--- src/rtl/mips_main_ctrl.sv ---
// ---------------------------------------------------------------------------
// mips_main_ctrl -- multicycle MIPS main control FSM.
//
// Decodes the instruction opcode and sequences fetch / decode / execute /
// memory / writeback, driving every datapath enable plus the 3-bit alu_op
// code that the downstream ALU control decoder combines with funct.
//
// Ports:
//   clk, rst_n     clock, asynchronous active-low reset
//   opcode[5:0]    IR[31:26]; sampled (and latched) in DECODE
//   mem_ready      memory finished the current access this cycle
//   pc_write, pc_write_cond, iord, mem_read, mem_write, ir_write,
//   mem_to_reg, reg_dst, reg_write, alu_src_a, alu_src_b[1:0],
//   pc_source[1:0], alu_op[2:0]   datapath controls
//   illegal_op     unknown opcode seen
//   state          current FSM state (debug)
//
// Memory handshake: mem_read/mem_write act as a request that is held while
// the FSM sits in FETCH, MEMRD or MEMWR; the access completes on the rising
// edge where mem_ready=1, and only then does the FSM leave that state.
// mem_ready is ignored in every other state.
//
// Optional build macro: ILLEGAL_TRAP_EN
//   defined   -> unknown opcode parks the FSM in TRAP with illegal_op=1
//   undefined -> unknown opcode is a NOP; illegal_op pulses in the next FETCH
// ---------------------------------------------------------------------------
module mips_main_ctrl #(
    parameter int STATE_W = 4
) (
    input  logic               clk,
    input  logic               rst_n,
    input  logic [5:0]         opcode,
    input  logic               mem_ready,
    output logic               pc_write,
    output logic               pc_write_cond,
    output logic               iord,
    output logic               mem_read,
    output logic               mem_write,
    output logic               ir_write,
    output logic               mem_to_reg,
    output logic               reg_dst,
    output logic               reg_write,
    output logic               alu_src_a,
    output logic [1:0]         alu_src_b,
    output logic [1:0]         pc_source,
    output logic [2:0]         alu_op,
    output logic               illegal_op,
    output logic [STATE_W-1:0] state
);

    typedef enum logic [STATE_W-1:0] {
        ST_RST    = 'd0,
        ST_FETCH  = 'd1,
        ST_DECODE = 'd2,
        ST_MEMADR = 'd3,
        ST_MEMRD  = 'd4,
        ST_MEMWB  = 'd5,
        ST_MEMWR  = 'd6,
        ST_REXEC  = 'd7,
        ST_RWB    = 'd8,
        ST_BRANCH = 'd9,
        ST_JUMP   = 'd10,
        ST_IEXEC  = 'd11,
        ST_IWB    = 'd12,
        ST_TRAP   = 'd13
    } state_t;

    localparam logic [5:0] OP_RTYPE = 6'h00;
    localparam logic [5:0] OP_J     = 6'h02;
    localparam logic [5:0] OP_BEQ   = 6'h04;
    localparam logic [5:0] OP_ADDI  = 6'h08;
    localparam logic [5:0] OP_SLTI  = 6'h0A;
    localparam logic [5:0] OP_ANDI  = 6'h0C;
    localparam logic [5:0] OP_ORI   = 6'h0D;
    localparam logic [5:0] OP_LW    = 6'h23;
    localparam logic [5:0] OP_SW    = 6'h2B;

    state_t     state_q;
    state_t     state_d;
    logic [5:0] opcode_q;   // opcode captured in DECODE; later IR changes ignored

    // ---------------------------------------------------------------------
    // State and opcode registers
    // ---------------------------------------------------------------------
    always_ff @(posedge clk or negedge rst_n) begin
        if (!rst_n) begin
            state_q  <= ST_RST;
            opcode_q <= 6'h00;
        end else begin
            state_q <= state_d;
            if (state_q == ST_DECODE) begin
                opcode_q <= opcode;
            end
        end
    end

`ifndef ILLEGAL_TRAP_EN
    // Set for exactly one cycle: the FETCH that follows a DECODE of an
    // unknown opcode (DECODE always goes straight to FETCH in that case).
    logic illegal_q;
    logic decode_unknown;

    always_comb begin
        decode_unknown = 1'b0;
        if (state_q == ST_DECODE) begin
            case (opcode)
                OP_RTYPE, OP_LW, OP_SW, OP_BEQ, OP_J,
                OP_ADDI, OP_ANDI, OP_ORI, OP_SLTI: decode_unknown = 1'b0;
                default:                           decode_unknown = 1'b1;
            endcase
        end
    end

    always_ff @(posedge clk or negedge rst_n) begin
        if (!rst_n) begin
            illegal_q <= 1'b0;
        end else begin
            illegal_q <= decode_unknown;
        end
    end
`endif

    // ---------------------------------------------------------------------
    // Next state and Moore outputs (ir_write/pc_write in FETCH gated by
    // mem_ready so the PC and IR load only on the completing cycle).
    // ---------------------------------------------------------------------
    always_comb begin
        state_d       = state_q;
        pc_write      = 1'b0;
        pc_write_cond = 1'b0;
        iord          = 1'b0;
        mem_read      = 1'b0;
        mem_write     = 1'b0;
        ir_write      = 1'b0;
        mem_to_reg    = 1'b0;
        reg_dst       = 1'b0;
        reg_write     = 1'b0;
        alu_src_a     = 1'b0;
        alu_src_b     = 2'd0;
        pc_source     = 2'd0;
        alu_op        = 3'd0;
`ifdef ILLEGAL_TRAP_EN
        illegal_op    = 1'b0;
`else
        illegal_op    = illegal_q;
`endif

        case (state_q)
            ST_RST: begin
                state_d    = ST_FETCH;
                illegal_op = 1'b0;
            end
            ST_FETCH: begin
                mem_read  = 1'b1;
                alu_src_b = 2'd1;
                ir_write  = mem_ready;
                pc_write  = mem_ready;
                if (mem_ready) begin
                    state_d = ST_DECODE;
                end
            end
            ST_DECODE: begin
                alu_src_b = 2'd3;   // PC + (imm<<2): branch target precompute
                case (opcode)
                    OP_RTYPE:                         state_d = ST_REXEC;
                    OP_LW, OP_SW:                     state_d = ST_MEMADR;
                    OP_BEQ:                           state_d = ST_BRANCH;
                    OP_J:                             state_d = ST_JUMP;
                    OP_ADDI, OP_ANDI, OP_ORI, OP_SLTI: state_d = ST_IEXEC;
`ifdef ILLEGAL_TRAP_EN
                    default:                          state_d = ST_TRAP;
`else
                    default:                          state_d = ST_FETCH;
`endif
                endcase
            end
            ST_MEMADR: begin
                alu_src_a = 1'b1;
                alu_src_b = 2'd2;
                state_d   = (opcode_q == OP_LW) ? ST_MEMRD : ST_MEMWR;
            end
            ST_MEMRD: begin
                mem_read = 1'b1;
                iord     = 1'b1;
                if (mem_ready) begin
                    state_d = ST_MEMWB;
                end
            end
            ST_MEMWB: begin
                reg_write  = 1'b1;
                mem_to_reg = 1'b1;
                state_d    = ST_FETCH;
            end
            ST_MEMWR: begin
                mem_write = 1'b1;
                iord      = 1'b1;
                if (mem_ready) begin
                    state_d = ST_FETCH;
                end
            end
            ST_REXEC: begin
                alu_src_a = 1'b1;
                alu_op    = 3'd2;
                state_d   = ST_RWB;
            end
            ST_RWB: begin
                reg_write = 1'b1;
                reg_dst   = 1'b1;
                state_d   = ST_FETCH;
            end
            ST_BRANCH: begin
                alu_src_a     = 1'b1;
                alu_op        = 3'd1;
                pc_write_cond = 1'b1;
                pc_source     = 2'd1;
                state_d       = ST_FETCH;
            end
            ST_JUMP: begin
                pc_write  = 1'b1;
                pc_source = 2'd2;
                state_d   = ST_FETCH;
            end
            ST_IEXEC: begin
                alu_src_a = 1'b1;
                alu_src_b = 2'd2;
                case (opcode_q)
                    OP_ANDI: alu_op = 3'd3;
                    OP_ORI:  alu_op = 3'd4;
                    OP_SLTI: alu_op = 3'd5;
                    default: alu_op = 3'd0;
                endcase
                state_d = ST_IWB;
            end
            ST_IWB: begin
                reg_write = 1'b1;
                state_d   = ST_FETCH;
            end
`ifdef ILLEGAL_TRAP_EN
            ST_TRAP: begin
                illegal_op = 1'b1;
                state_d    = ST_TRAP;
            end
`endif
            default: begin
                state_d = ST_RST;
            end
        endcase
    end

    assign state = state_q;

endmodule

--- config.mk ---
export PLATFORM = ihp-sg13g2
export DESIGN_NAME = mips_main_ctrl
export DESIGN_NICKNAME = d
export VERILOG_FILES = /design/src/rtl/mips_main_ctrl.sv
export SDC_FILE = /design/constraint.sdc
export NUM_CORES = 1
export LEC_CHECK = 0
export ABC_AREA = 1
export BUFFER_PORTS_ARGS = -buffer_cell sg13g2_buf_2
export CORE_AREA = 18 18 81 84
export CTS_BUF_LIST = sg13g2_buf_4 sg13g2_buf_8 sg13g2_buf_16
export DETAILED_ROUTE_END_ITERATION = 6
export DIE_AREA = 0 0 99 102
export HOLD_SLACK_MARGIN = 0.02
export REMOVE_ABC_BUFFERS = 1
export SLEW_MARGIN = 25
export SYNTH_ARGS = -nofsm -noshare
export SYNTH_HDL_FRONTEND = slang
export SYNTH_SLANG_ARGS = --single-unit
--- constraint.sdc ---
create_clock -name clk -period 1.59 [get_ports clk]
set_input_delay 0.159 -clock clk [delete_from_list [all_inputs] [get_ports clk]]
set_output_delay 0.159 -clock clk [all_outputs]
set_load 0.02 [all_outputs]
# --- Yosys cells after proc, flatten, opt, wreduce, memory -nomap -nowiden ---
# Cells that the tools add are included.
totals:
  ff_bits: 11
  latchBits: 0
  ram_bits: 0
  mem_bits_ro: 0
  in_bits: 9
  word_cells: 65
  mem_count: 0
op_classes:
  n_addsub: 0
  n_mul: 0
  n_div: 0
  magnitude_cmp: 0
  eq_ne: 27
  shifts: 0
  n_mux: 23
  bitwise_logic: 0
  reduce_logical: 12
op_table:
  columns: ["operator", "n"]
  rows:
  - ["6-bit by 4-bit equality test with 1-bit output (second input constant)", 7]
  - ["4-bit one-hot mux with 8 select lines", 1]
  - ["4-bit equality test (second input constant)", 5]
  - ["4-bit one-hot mux with 5 select lines", 1]
  - ["6-bit equality test (second input constant)", 3]
  - ["3-bit one-hot mux with 3 select lines", 2]
  - ["4-bit by 3-bit equality test with 1-bit output (second input constant)", 4]
  - ["1-bit 2-to-1 mux", 12]
  - ["4-bit 2-to-1 mux", 3]
  - ["9-bit OR reduction", 1]
  - ["4-bit by 2-bit equality test with 1-bit output (second input constant)", 2]
  - ["2-bit OR reduction", 4]
  - ["4-bit OR reduction", 2]
  - ["6-bit by 2-bit equality test with 1-bit output (second input constant)", 1]
  - ["6-bit by 3-bit equality test with 1-bit output (second input constant)", 1]
  - ["6-bit zero test", 1]
  - ["2-bit != test (second input constant)", 3]
  - ["2-bit one-hot mux with 3 select lines", 1]
  - ["6-bit OR reduction", 1]
  - ["4-bit by 1-bit equality test with 1-bit output (second input constant)", 1]
  - ["4-bit zero test", 1]
  - ["2-bit one-hot mux with 2 select lines", 1]
  - ["3-bit AND reduction", 1]
  - ["3-bit OR reduction", 1]
  - ["other kinds (2)", 2]

# --- Longest topological paths before layout ---
# Gate-level depths: netlist of the first run.
logic_depth:
  ltp_word: 4
  depth_mapped: 8
  depth_no_buf: 8

# --- Least setup slack after synthesis of the first run ---
# Ideal clock, no wire load.
synth_path:
  path_kind: "register to output"
  startpoint: "reg state_q[0], in the netlist state[0]"
  endpoint: "out alu_op[0]"
  arrival_time_ps: 820
  slack_ps: 611
  path_stages_with_launch: 7
  n_path_buf: 0
  cell_sequence: "dfrbpq_1 nand2_1 inv_1 nand2_1 nor2_1 nand4_1 nand3_1"
synth_via:
  elab_chain_len: 2
  word_cells_on_any_way: 4
  cone_classes: "eq/ne (3); mux (1)"
synth_lines:
  columns: ["item", "line", "text"]
  rows:
  - ["start, declared", "78", "state_t state_q;"]
  - ["start signal, assigned", "90", "state_q <= state_d;"]
  - ["4-bit equality test / 4-bit by 3-bit equality test with 1-bit output (equally long branches)", "148", "case (state_q)"]
  - ["3-bit one-hot mux with 3 select lines *", "148", null]
  - ["end, declared", "46", "output logic [2:0] alu_op,"]
# Mark *: on every way between the ends. The rest lies on a longest branch, timed or not.

# --- Final worst setup path of the first run ---
# Same ends and word-level chain as after synthesis.

==> results of run 1 <==
metal layers:
metal / global-route usage (%) / up-vias
Metal5: 0 / -
Metal4: 0 / 0
Metal3: 5.871 / 9
Metal2: 12.93 / 368
Metal1: - / 478
stage by stage:
| step | cells | total power, mW | worst slack (ns) | hold WS, ns | utilization (%) |
|---|---|---|---|---|---|
| finish | 163 | 1.434 | 0.3654 | 0.1872 | 44.16 |
| floorplan | 126 | 1.065 | 0.5277 | 0.2560 | - |
| detailed placement | 159 | 1.323 | 0.4869 | 0.3144 | 42.94 |
| global placement | 159 | 1.311 | 0.4894 | 0.2992 | 42.94 |
| global route | 163 | 1.546 | 0.2162 | 0.1851 | 44.16 |
| CTS | 163 | 1.448 | 0.3639 | 0.1815 | 44.16 |
synth_stat cells (all sizes together):
cell	n	share of area (%)
inv	23	8.8
nor3	3	1.9
a21o	2	1.8
buf	2	1.1
nand2	32	16
a21oi	6	4.1
mux2	1	1.3
nand4	2	1.5
nand2b	1	0.63
nor2	26	13
nand3	8	5.0
o21ai	9	5.7
dfrbpq	11	37
nor2b	2	1.3
cell type report:
class	instances	area [µm²]	area share (%)
clock inverter	1	5.443	0.3074
multi-input combinational	92	762.0	43.03
clock buffer	3	43.55	2.459
timing repair buffer	33	293.9	16.60
inverter	23	127.0	7.172
sequential	11	538.9	30.43
final timing paths:
kind                             start          end  slack (ns)  cells after the start
hold reg to reg            opcode_q[3]  opcode_q[3]        0.32                      2
hold / removal                   rst_n  opcode_q[4]        0.19                      1
min in group clk             opcode[5]  opcode_q[5]        0.19                      3
max in group asynchronous        rst_n     state[0]        1.12                      2
setup reg to reg              state[1]  opcode_q[1]        0.47                      6
setup / recovery              state[0]    alu_op[0]        0.37                      7
cells by family after synthesis:
kind of cell | after synthesis | synth area share, %
AND/OR/NAND/NOR | 74 | 39.95
buffers and inverters | 25 | 9.925
AO/OA/AOI/OAI | 17 | 11.56
flip-flops | 11 | 37.31
multiplexers | 1 | 1.256
sequential cells by signal, indices dropped and copies added (netlist names):
register   cells
state          4
opcode_q       6
illegal_q      1
power by group through the flow:
stage	Clock, mW	Combinational, mW	Sequential (mW)
after global routing	0.141	0.758	0.647
after CTS	0.127	0.688	0.633
after global placement	0	0.679	0.632
after detailed placement	0	0.686	0.637
after floorplan	0	0.422	0.643
final	0.123	0.680	0.631
worst max-delay path, cell delays in order, from the launching register on:
cell and delay (ns):
dfrbpq_1 0.25, nand2_1 0.11, inv_1 0.10, nand2_1 0.07, nor2_1 0.08, nand4_1 0.13, nand3_1 0.06, buf_2 0.11
placed cells by master (no fill, tap or decap):
cell      netlist  final
nand3_1         8      8
nand4_1         2      2
mux2_1          1      1
buf_2           1     30
nand2_2         1      1
dfrbpq_1       11     11
a21o_1          2      2
a21oi_2         1      1
nand2_1        31     31
o21ai_1         9      9
nor2b_1         2      2
inv_2           1      1
nand2b_1        1      1
buf_1           1      3
nor2_2          1      1
nor3_1          3      3
buf_4           0      3
a21oi_1         5      5
nor2_1         25     25
inv_1          22     23
==> impl_metrics.toml, run 1 <==
[cts]
clk_latency_ns = 0.16
cts_buffers = 3
cts_resized = 0
cts_hold_buf = 0
cts_tree = "built"
cts_setup_buffers = 0
clk_pin_slew_ns = 0.04
numClockSinks = 11
clock_path_buffers = 2
h-tree-depth = 1
clockRootBuffer = "buf_4"

[setup_path]
arrival_ns = 1.07
critPathRequiredTime_ns = 1.43
cp_max_fo = 8
crit_path_end_kind = "output pin"
startpoint_type = "flop"
critPathKind = "reg2out"

[sta]
hold_violations = 0
finalClockSkew_ns = 0.0006255
tightest_slew_ns = 0.2416
period_needed_ns = 1.225
finalSetupTns_ns = 0
rsz0062_at_grt = "no"
finalMaxSlewViolations = 0
relSlewSlack_pct = 90.36
finalCritPeriodShare_pct = 77.02
fmax_mhz = 816.6
finalSetupViolCount = 0
drv_fanout = 0

[routing]
wl_metal4_um = 36
dr_wl_metal3_um = 1204
ant_nets = 0
drtIter0Drc = 34
drcViolationCount = 0
top_layer_used = "Metal4"
routed_via_density = 5.245
drt_first_pass_iters = 4
vias = 855
wirelength_metal2_um = 1745
wl_per_cell_um = 18.32
routed_wl_um = 2986

[run]
max-cap-violations = 0

[grt]
grt_max_degree = 9
antenna_found_initial = 0
grt_pass1_wl_um = 4996
grt_overflow = 0
track_usage_pct = 4.516
grt_pass1_vias = 840

[power_and_ir_drop]
p_leak_nw = 142.1
swShare_pct = 38.63
p_seq_share_pct = 44.0
p_int_mw = 0.8803
ir_drop_mv = 6.316
switchingPower_mw = 0.5541
power_density_nw_per_um2 = 810.0
p_comb_share_pct = 47.4
clkPwrFrac_pct = 8.5

[placement]
placedInstanceArea_um2 = 1722
hpwl_um = 2639
place_congestion = 0.4711
portBuffers = 30

[outcome]
outcome = "completed"

[die]
taps = 0
core_area_um2 = 4010
die-area_um2 = 10100
die-width_um = 99
ios = 31
fp.dieH_um = 102
initial_core_util_pct = 36.02
num_rows = 17

[worst_hold_path]
worstHoldPathType = "in2async"

[layout]
design_area_um2 = 1771
n_fill_cell = 284
area_delta_synth_final_pct = 22.61
drive_above_1_share_pct = 22.70
nets = 173
num_antenna_cells = 0

[synth]
synth_cells = 128
synth_area_um2 = 1444
yosysSeqAreaShare_pct = 37.31
ys_ff_latch = 11
synth_cell_types = 19
yosys_warnings = 1
synth_area_per_cell_um2 = 11.28
Note: power is estimated with default switching activity, not from simulation.
==> run 2, diff against run 1 <==
--- a/config.mk
+++ b/config.mk
@@ -5,13 +5,14 @@
 export SDC_FILE = /design/constraint.sdc
 export NUM_CORES = 1
 export LEC_CHECK = 0
-export ABC_AREA = 1
+export ABC_AREA = 0
 export BUFFER_PORTS_ARGS = -buffer_cell sg13g2_buf_2
 export CORE_AREA = 18 18 81 84
 export CTS_BUF_LIST = sg13g2_buf_4 sg13g2_buf_8 sg13g2_buf_16
 export DETAILED_ROUTE_END_ITERATION = 6
 export DIE_AREA = 0 0 99 102
 export HOLD_SLACK_MARGIN = 0.02
+export PLACE_DENSITY = 0.65
 export REMOVE_ABC_BUFFERS = 1
 export SLEW_MARGIN = 25
 export SYNTH_ARGS = -nofsm -noshare
==> constraint.sdc (replaced) <==
create_clock -name clk -period 1.1 [get_ports clk]
set_input_delay 0.11 -clock clk [delete_from_list [all_inputs] [get_ports clk]]
set_output_delay 0.11 -clock clk [all_outputs]
set_load 0.02 [all_outputs]
==> impl_metrics.toml, run 2 <==
[setup_path]
r2r-end = "opcode_q[1]"
crit_chain = "nand2b_1, or2_1, nor4_2, or2_1, buf_2"
crit_start = "state[2]"
arrival_ns = 0.97
crit_path_end_kind = "output pin"
critical-path-top-delay-family = "simple AND/OR/NAND/NOR gates"
startpoint_type = "flop"
crit_buf_inv = 1
cp_slowest_cell = "dfrbpq_2"
critPathKind = "reg2out"
slowest_delay_ns = 0.22
cp.depth = 5
crit_end = "alu_op[0]"
cp_max_fo = 8
path_common_cell = "or2_1"
critPathRequiredTime_ns = 0.99
r2r_start = "state[0]"
r2r_cells = 4
rrSetupSlack_ns = 0.14

[synth]
synth_cells = 109
yosysTopAreaCellShare_pct = 36.00
synth_cell_types = 26
ys.flop_type = "dfrbpq_1"
yosys_warnings = 1
yosysSeqAreaShare_pct = 36.00
synth_area_um2 = 1497
yosysMostFrequentCell = "nor2_1"
synth_common_cells = "13 x nor2_1, 11 x dfrbpq_1, 9 x inv_1"
synth_area_leaders = "dfrbpq_1 36%, nor2_1 6.3%, mux2_1 6.1%"
synth_area_leader_cell = "dfrbpq_1"
ys_ff_latch = 11
synth_area_per_cell_um2 = 13.73

[cts]
h-tree-depth = 1
clk_latency_ns = 0.17
clock_path_buffers = 2
clockRootBuffer = "buf_4"
clk_pin_slew_ns = 0.04
cts_hold_buf = 0
numClockSinks = 11
cts_buffers = 3
cts_tree = "built"

[sta]
fmax_mhz = 926.5
relSlewSlack_pct = 90.74
hold_violations = 0
period_needed_ns = 1.079
drv_fanout = 0
tightest_slew_ns = 0.2321
rsz0062_at_grt = "yes"
whs_ns = 0.1303
finalClockSkew_ns = 0.003198
finalMaxSlewViolations = 0
finalCritPeriodShare_pct = 98.12
finalSetupViolCount = 0

[power_and_ir_drop]
power_density_nw_per_um2 = 1136
switchingPower_mw = 0.7871
p_comb_share_pct = 49.2
ir_drop_mv = 6.520
p_seq_share_pct = 42.3
p_int_mw = 1.401
p_leak_nw = 138.9
swShare_pct = 35.98
clkPwrFrac_pct = 8.5

[die]
core_area_um2 = 4010
taps = 0
die-area_um2 = 10100
ios = 31
num_rows = 17
fp.dieH_um = 102
die-width_um = 99
initial_core_util_pct = 37.33

[layout]
num_antenna_cells = 0
area_delta_synth_final_pct = 28.61
layout_commonest_cell = "buf_2"
final_cell_mix = "33 x buf_2, 12 x nor2_1, 10 x buf_1"
n_fill_cell = 258
largest_register_ff_count = 6
nets = 162
regMostFlops = "opcode_q"
layout.cells.non_filler = 152
drive_above_1_share_pct = 36.18

[placement]
place_congestion = 0.4909
portBuffers = 30
place_inst = 142
hpwl_um = 2956

[routing]
routed_wl_um = 3610
drt_first_pass_iters = 4
drcViolationCount = 0
ant_nets = 0
vias = 912
wl_per_cell_um = 23.75
routed_via_density = 6.000
drtIter0Drc = 77

[grt]
antenna_found_initial = 0
track_usage_pct = 5.069
grt_max_degree = 9
grt_pass1_wl_um = 5673
grt_overflow = 0
grt_pass1_vias = 936

[run]
max-cap-violations = 0

[outcome]
outcome = "completed"

[worst_hold_path]
worstHoldPathType = "in2async"
==> run 2: stage by stage <==
step | setup WS (ns) | power [mW] | utilization, % | setup TNS [ns] | area [µm²]
after global routing | -0.05755 | 2.337 | 48.01 | -0.08707 | 1925
after floorplan | -0.02104 | 1.506 | - | -0.02104 | 1412
after detailed placement | 0.08796 | 1.900 | 43.71 | 0 | 1753
after global placement | 0.1124 | 1.881 | 43.71 | 0 | 1753
final | 0.02069 | 2.188 | 48.01 | 0 | 1925
after CTS | -0.007912 | 2.105 | 45.43 | -0.007912 | 1822
==> run 2: worst min-delay path by stage <==
stage | end | cells past startpoint
2_1_floorplan | state[0] | 1
3_3_place_gp | opcode_q[2] | 2
3_5_place_dp | opcode_q[2] | 2
4_1_cts | opcode_q[4] | 1
5_1_grt | opcode_q[4] | 1
6_report | opcode_q[4] | 1
==> run 2: power groups by stage <==
stage	registers (mW)	logic, mW	clock network, mW
3_3_place_gp	0.899	0.982	0
4_1_cts	0.909	1.01	0.189
3_5_place_dp	0.906	0.994	0
5_1_grt	0.944	1.19	0.207
2_1_floorplan	0.937	0.569	0
6_report	0.926	1.08	0.186
==> run 2: cell families after synthesis <==
kind of cell	count (synthesis)	synth area share, %
simple gates	58	35.27
xor+xnor	1	0.9697
flops	11	36.00
compound gates	19	12.73
mux	5	6.061
buf+inv	15	8.970
==> run 2: metal layers <==
metal,up-vias,GRT usage [%],wire [µm]
Metal1,468,-,-
Metal4,0,0,125
Metal5,-,0,0
Metal3,22,7.395,1618
Metal2,422,13.49,1865
==> run 2: what timing repair did <==
action                                  CTS  global route
pin swaps                                 1             4
setup buffers                             1             5
resized for setup                         5            17
endpoints found under the setup margin    7            12
==> run 2: layout make-up <==
class,instances,area [µm²],area share (%)
timing repair buffer,45,410.1,21.30
clock inverter,1,5.443,0.2828
sequential,11,549.8,28.56
clock buffer,3,43.55,2.262
multi-input combinational,83,860.0,44.67
inverter,9,56.25,2.922
==> run 3, diff against run 2 <==
--- a/config.mk
+++ b/config.mk
@@ -6,14 +6,14 @@
 export NUM_CORES = 1
 export LEC_CHECK = 0
 export ABC_AREA = 0
-export BUFFER_PORTS_ARGS = -buffer_cell sg13g2_buf_2
+export BUFFER_PORTS_ARGS = -buffer_cell sg13g2_buf_4
 export CORE_AREA = 18 18 81 84
 export CTS_BUF_LIST = sg13g2_buf_4 sg13g2_buf_8 sg13g2_buf_16
 export DETAILED_ROUTE_END_ITERATION = 6
 export DIE_AREA = 0 0 99 102
-export HOLD_SLACK_MARGIN = 0.02
 export PLACE_DENSITY = 0.65
 export REMOVE_ABC_BUFFERS = 1
+export SETUP_SLACK_MARGIN = 0.3
 export SLEW_MARGIN = 25
 export SYNTH_ARGS = -nofsm -noshare
 export SYNTH_HDL_FRONTEND = slang
==> impl_metrics.toml, run 3 (same netlist as run 2, synthesis figures left out) <==
[outcome]
outcome = "completed"

[cts]
cts_hold_buf = 0
clock_path_buffers = 2
clk_pin_slew_ns = 0.05
clk_latency_ns = 0.17
numClockSinks = 11
cts_buffers = 3
cts_tree = "built"
h-tree-depth = 1
clockRootBuffer = "buf_4"

[layout]
layout_commonest_cell = "buf_1"
num_antenna_cells = 0
regMostFlops = "opcode_q"
design_area_um2 = 2734
area_delta_synth_final_pct = 82.67
postLayoutCoreUtil_pct = 68.19
drive_above_1_share_pct = 55.43
final_cell_mix = "24 x buf_1, 22 x buf_4, 22 x buf_8"
largest_register_ff_count = 6
nets = 194

[sta]
tightest_slew_ns = 0.1749
drv_fanout = 0
relSlewSlack_pct = 93.02
fin_ws_ns = 0.02529
finalMaxSlewViolations = 0
finalSetupViolCount = 0
fmax_mhz = 930.5
finalClockSkew_ns = 0.001959
hold_violations = 0
finalCritPeriodShare_pct = 97.70
period_needed_ns = 1.075
rsz0062_at_grt = "yes"

[placement]
placedInstanceArea_um2 = 1920
portBuffers = 30
hpwl_um = 2952
pre_cts_slack_ns = 0.1340
place_congestion = 0.4913

[routing]
routed_wl_um = 4852
wl_per_cell_um = 26.37
routed_via_density = 5.908
ant_nets = 0
vias = 1087
drtIter0Drc = 68
drt_first_pass_iters = 4
drcViolationCount = 0

[setup_path]
cp_slowest_cell = "dfrbpq_2"
crit_path_end_kind = "output pin"
cp_max_fo = 4
path_common_cell = "or2_1"
slowest_delay_ns = 0.22
startpoint_type = "flop"
arrival_ns = 0.96
critPathRequiredTime_ns = 0.99
critPathKind = "reg2out"
crit_chain = "nand2b_1, or2_1, nor4_2, or2_1, buf_8"

[die]
fp.dieH_um = 102
die-area_um2 = 10100
num_rows = 17
core_area_um2 = 4010
taps = 0
die-width_um = 99
ios = 31
initial_core_util_pct = 37.33

[power_and_ir_drop]
power_density_nw_per_um2 = 1112
ir_drop_mv = 13.30
p_leak_nw = 112.6
total_power_mw = 3.040

[run]
max-cap-violations = 0

[grt]
track_usage_pct = 6.206
grt_pass1_wl_um = 6876
antenna_found_initial = 0
grt_overflow = 0
grt_pass1_vias = 1062
grt_max_degree = 9

[worst_hold_path]
worstHoldPathType = "in2async"
run 3: cell count changes in the layout (fill, tap and decap cells not counted), sizes merged:
cell and delta:
buf +32
run 3: metrics by stage:
stage                     cells   TNS, ns  hold WS, ns
after floorplan             103  -0.02104       0.1916
after global placement      142         0       0.2876
after detailed placement    142         0       0.2911
after CTS                   172         0       0.1360
after global routing        184  -0.03522       0.1389
final                       184         0       0.1367
run 3: report_power, final:
part / total [mW] / internal [mW] / switching, mW
combinational: 1.93 / 1.09 / 0.841
clock: 0.196 / 0.103 / 0.0924
sequential: 0.913 / 0.807 / 0.107
run 3: layout make-up:
cell class | instances | area, µm²
Sequential cell | 11 | 553.4
Inverter | 9 | 56.25
Timing Repair Buffer | 77 | 1078
Clock buffer | 3 | 43.55
Fill cell | 177 | 1276
Clock inverter | 1 | 5.443
Multi-Input combinational cell | 83 | 997.9
run 3: timing repair:
action / CTS / global route
setup buffers: 26 / 12
setup endpoints to repair: 30 / 31
pin swaps: 12 / 17
resized for setup: 41 / 52
run 3: worst paths after layout:
path,from,to,slack (ns),cells after the start
max in group asynchronous,rst_n,opcode_q[1],0.73,2
min reg2reg,opcode_q[2],opcode_q[2],0.30,2
min in group clk,opcode[1],state[0],0.14,2
max,state[1],alu_op[0],0.03,5
min,rst_n,illegal_q,0.14,1
max reg2reg,state[0],opcode_q[5],0.05,6
run 3: critical path, delay by kind of cell (launching register included):
kind | cells | cell delay, ns
DFF | 1 | 0.22
and+or+nand+nor | 4 | 0.49
buffers and inverters | 1 | 0.09
run 3: per-layer routing:
metal   GRT usage, %  vias to the layer above  wire [µm]
Metal5             0                        -          0
Metal4        0.2821                        0        415
Metal3         8.658                       59       1896
Metal2         16.74                      495       2541
Metal1             -                      533          -
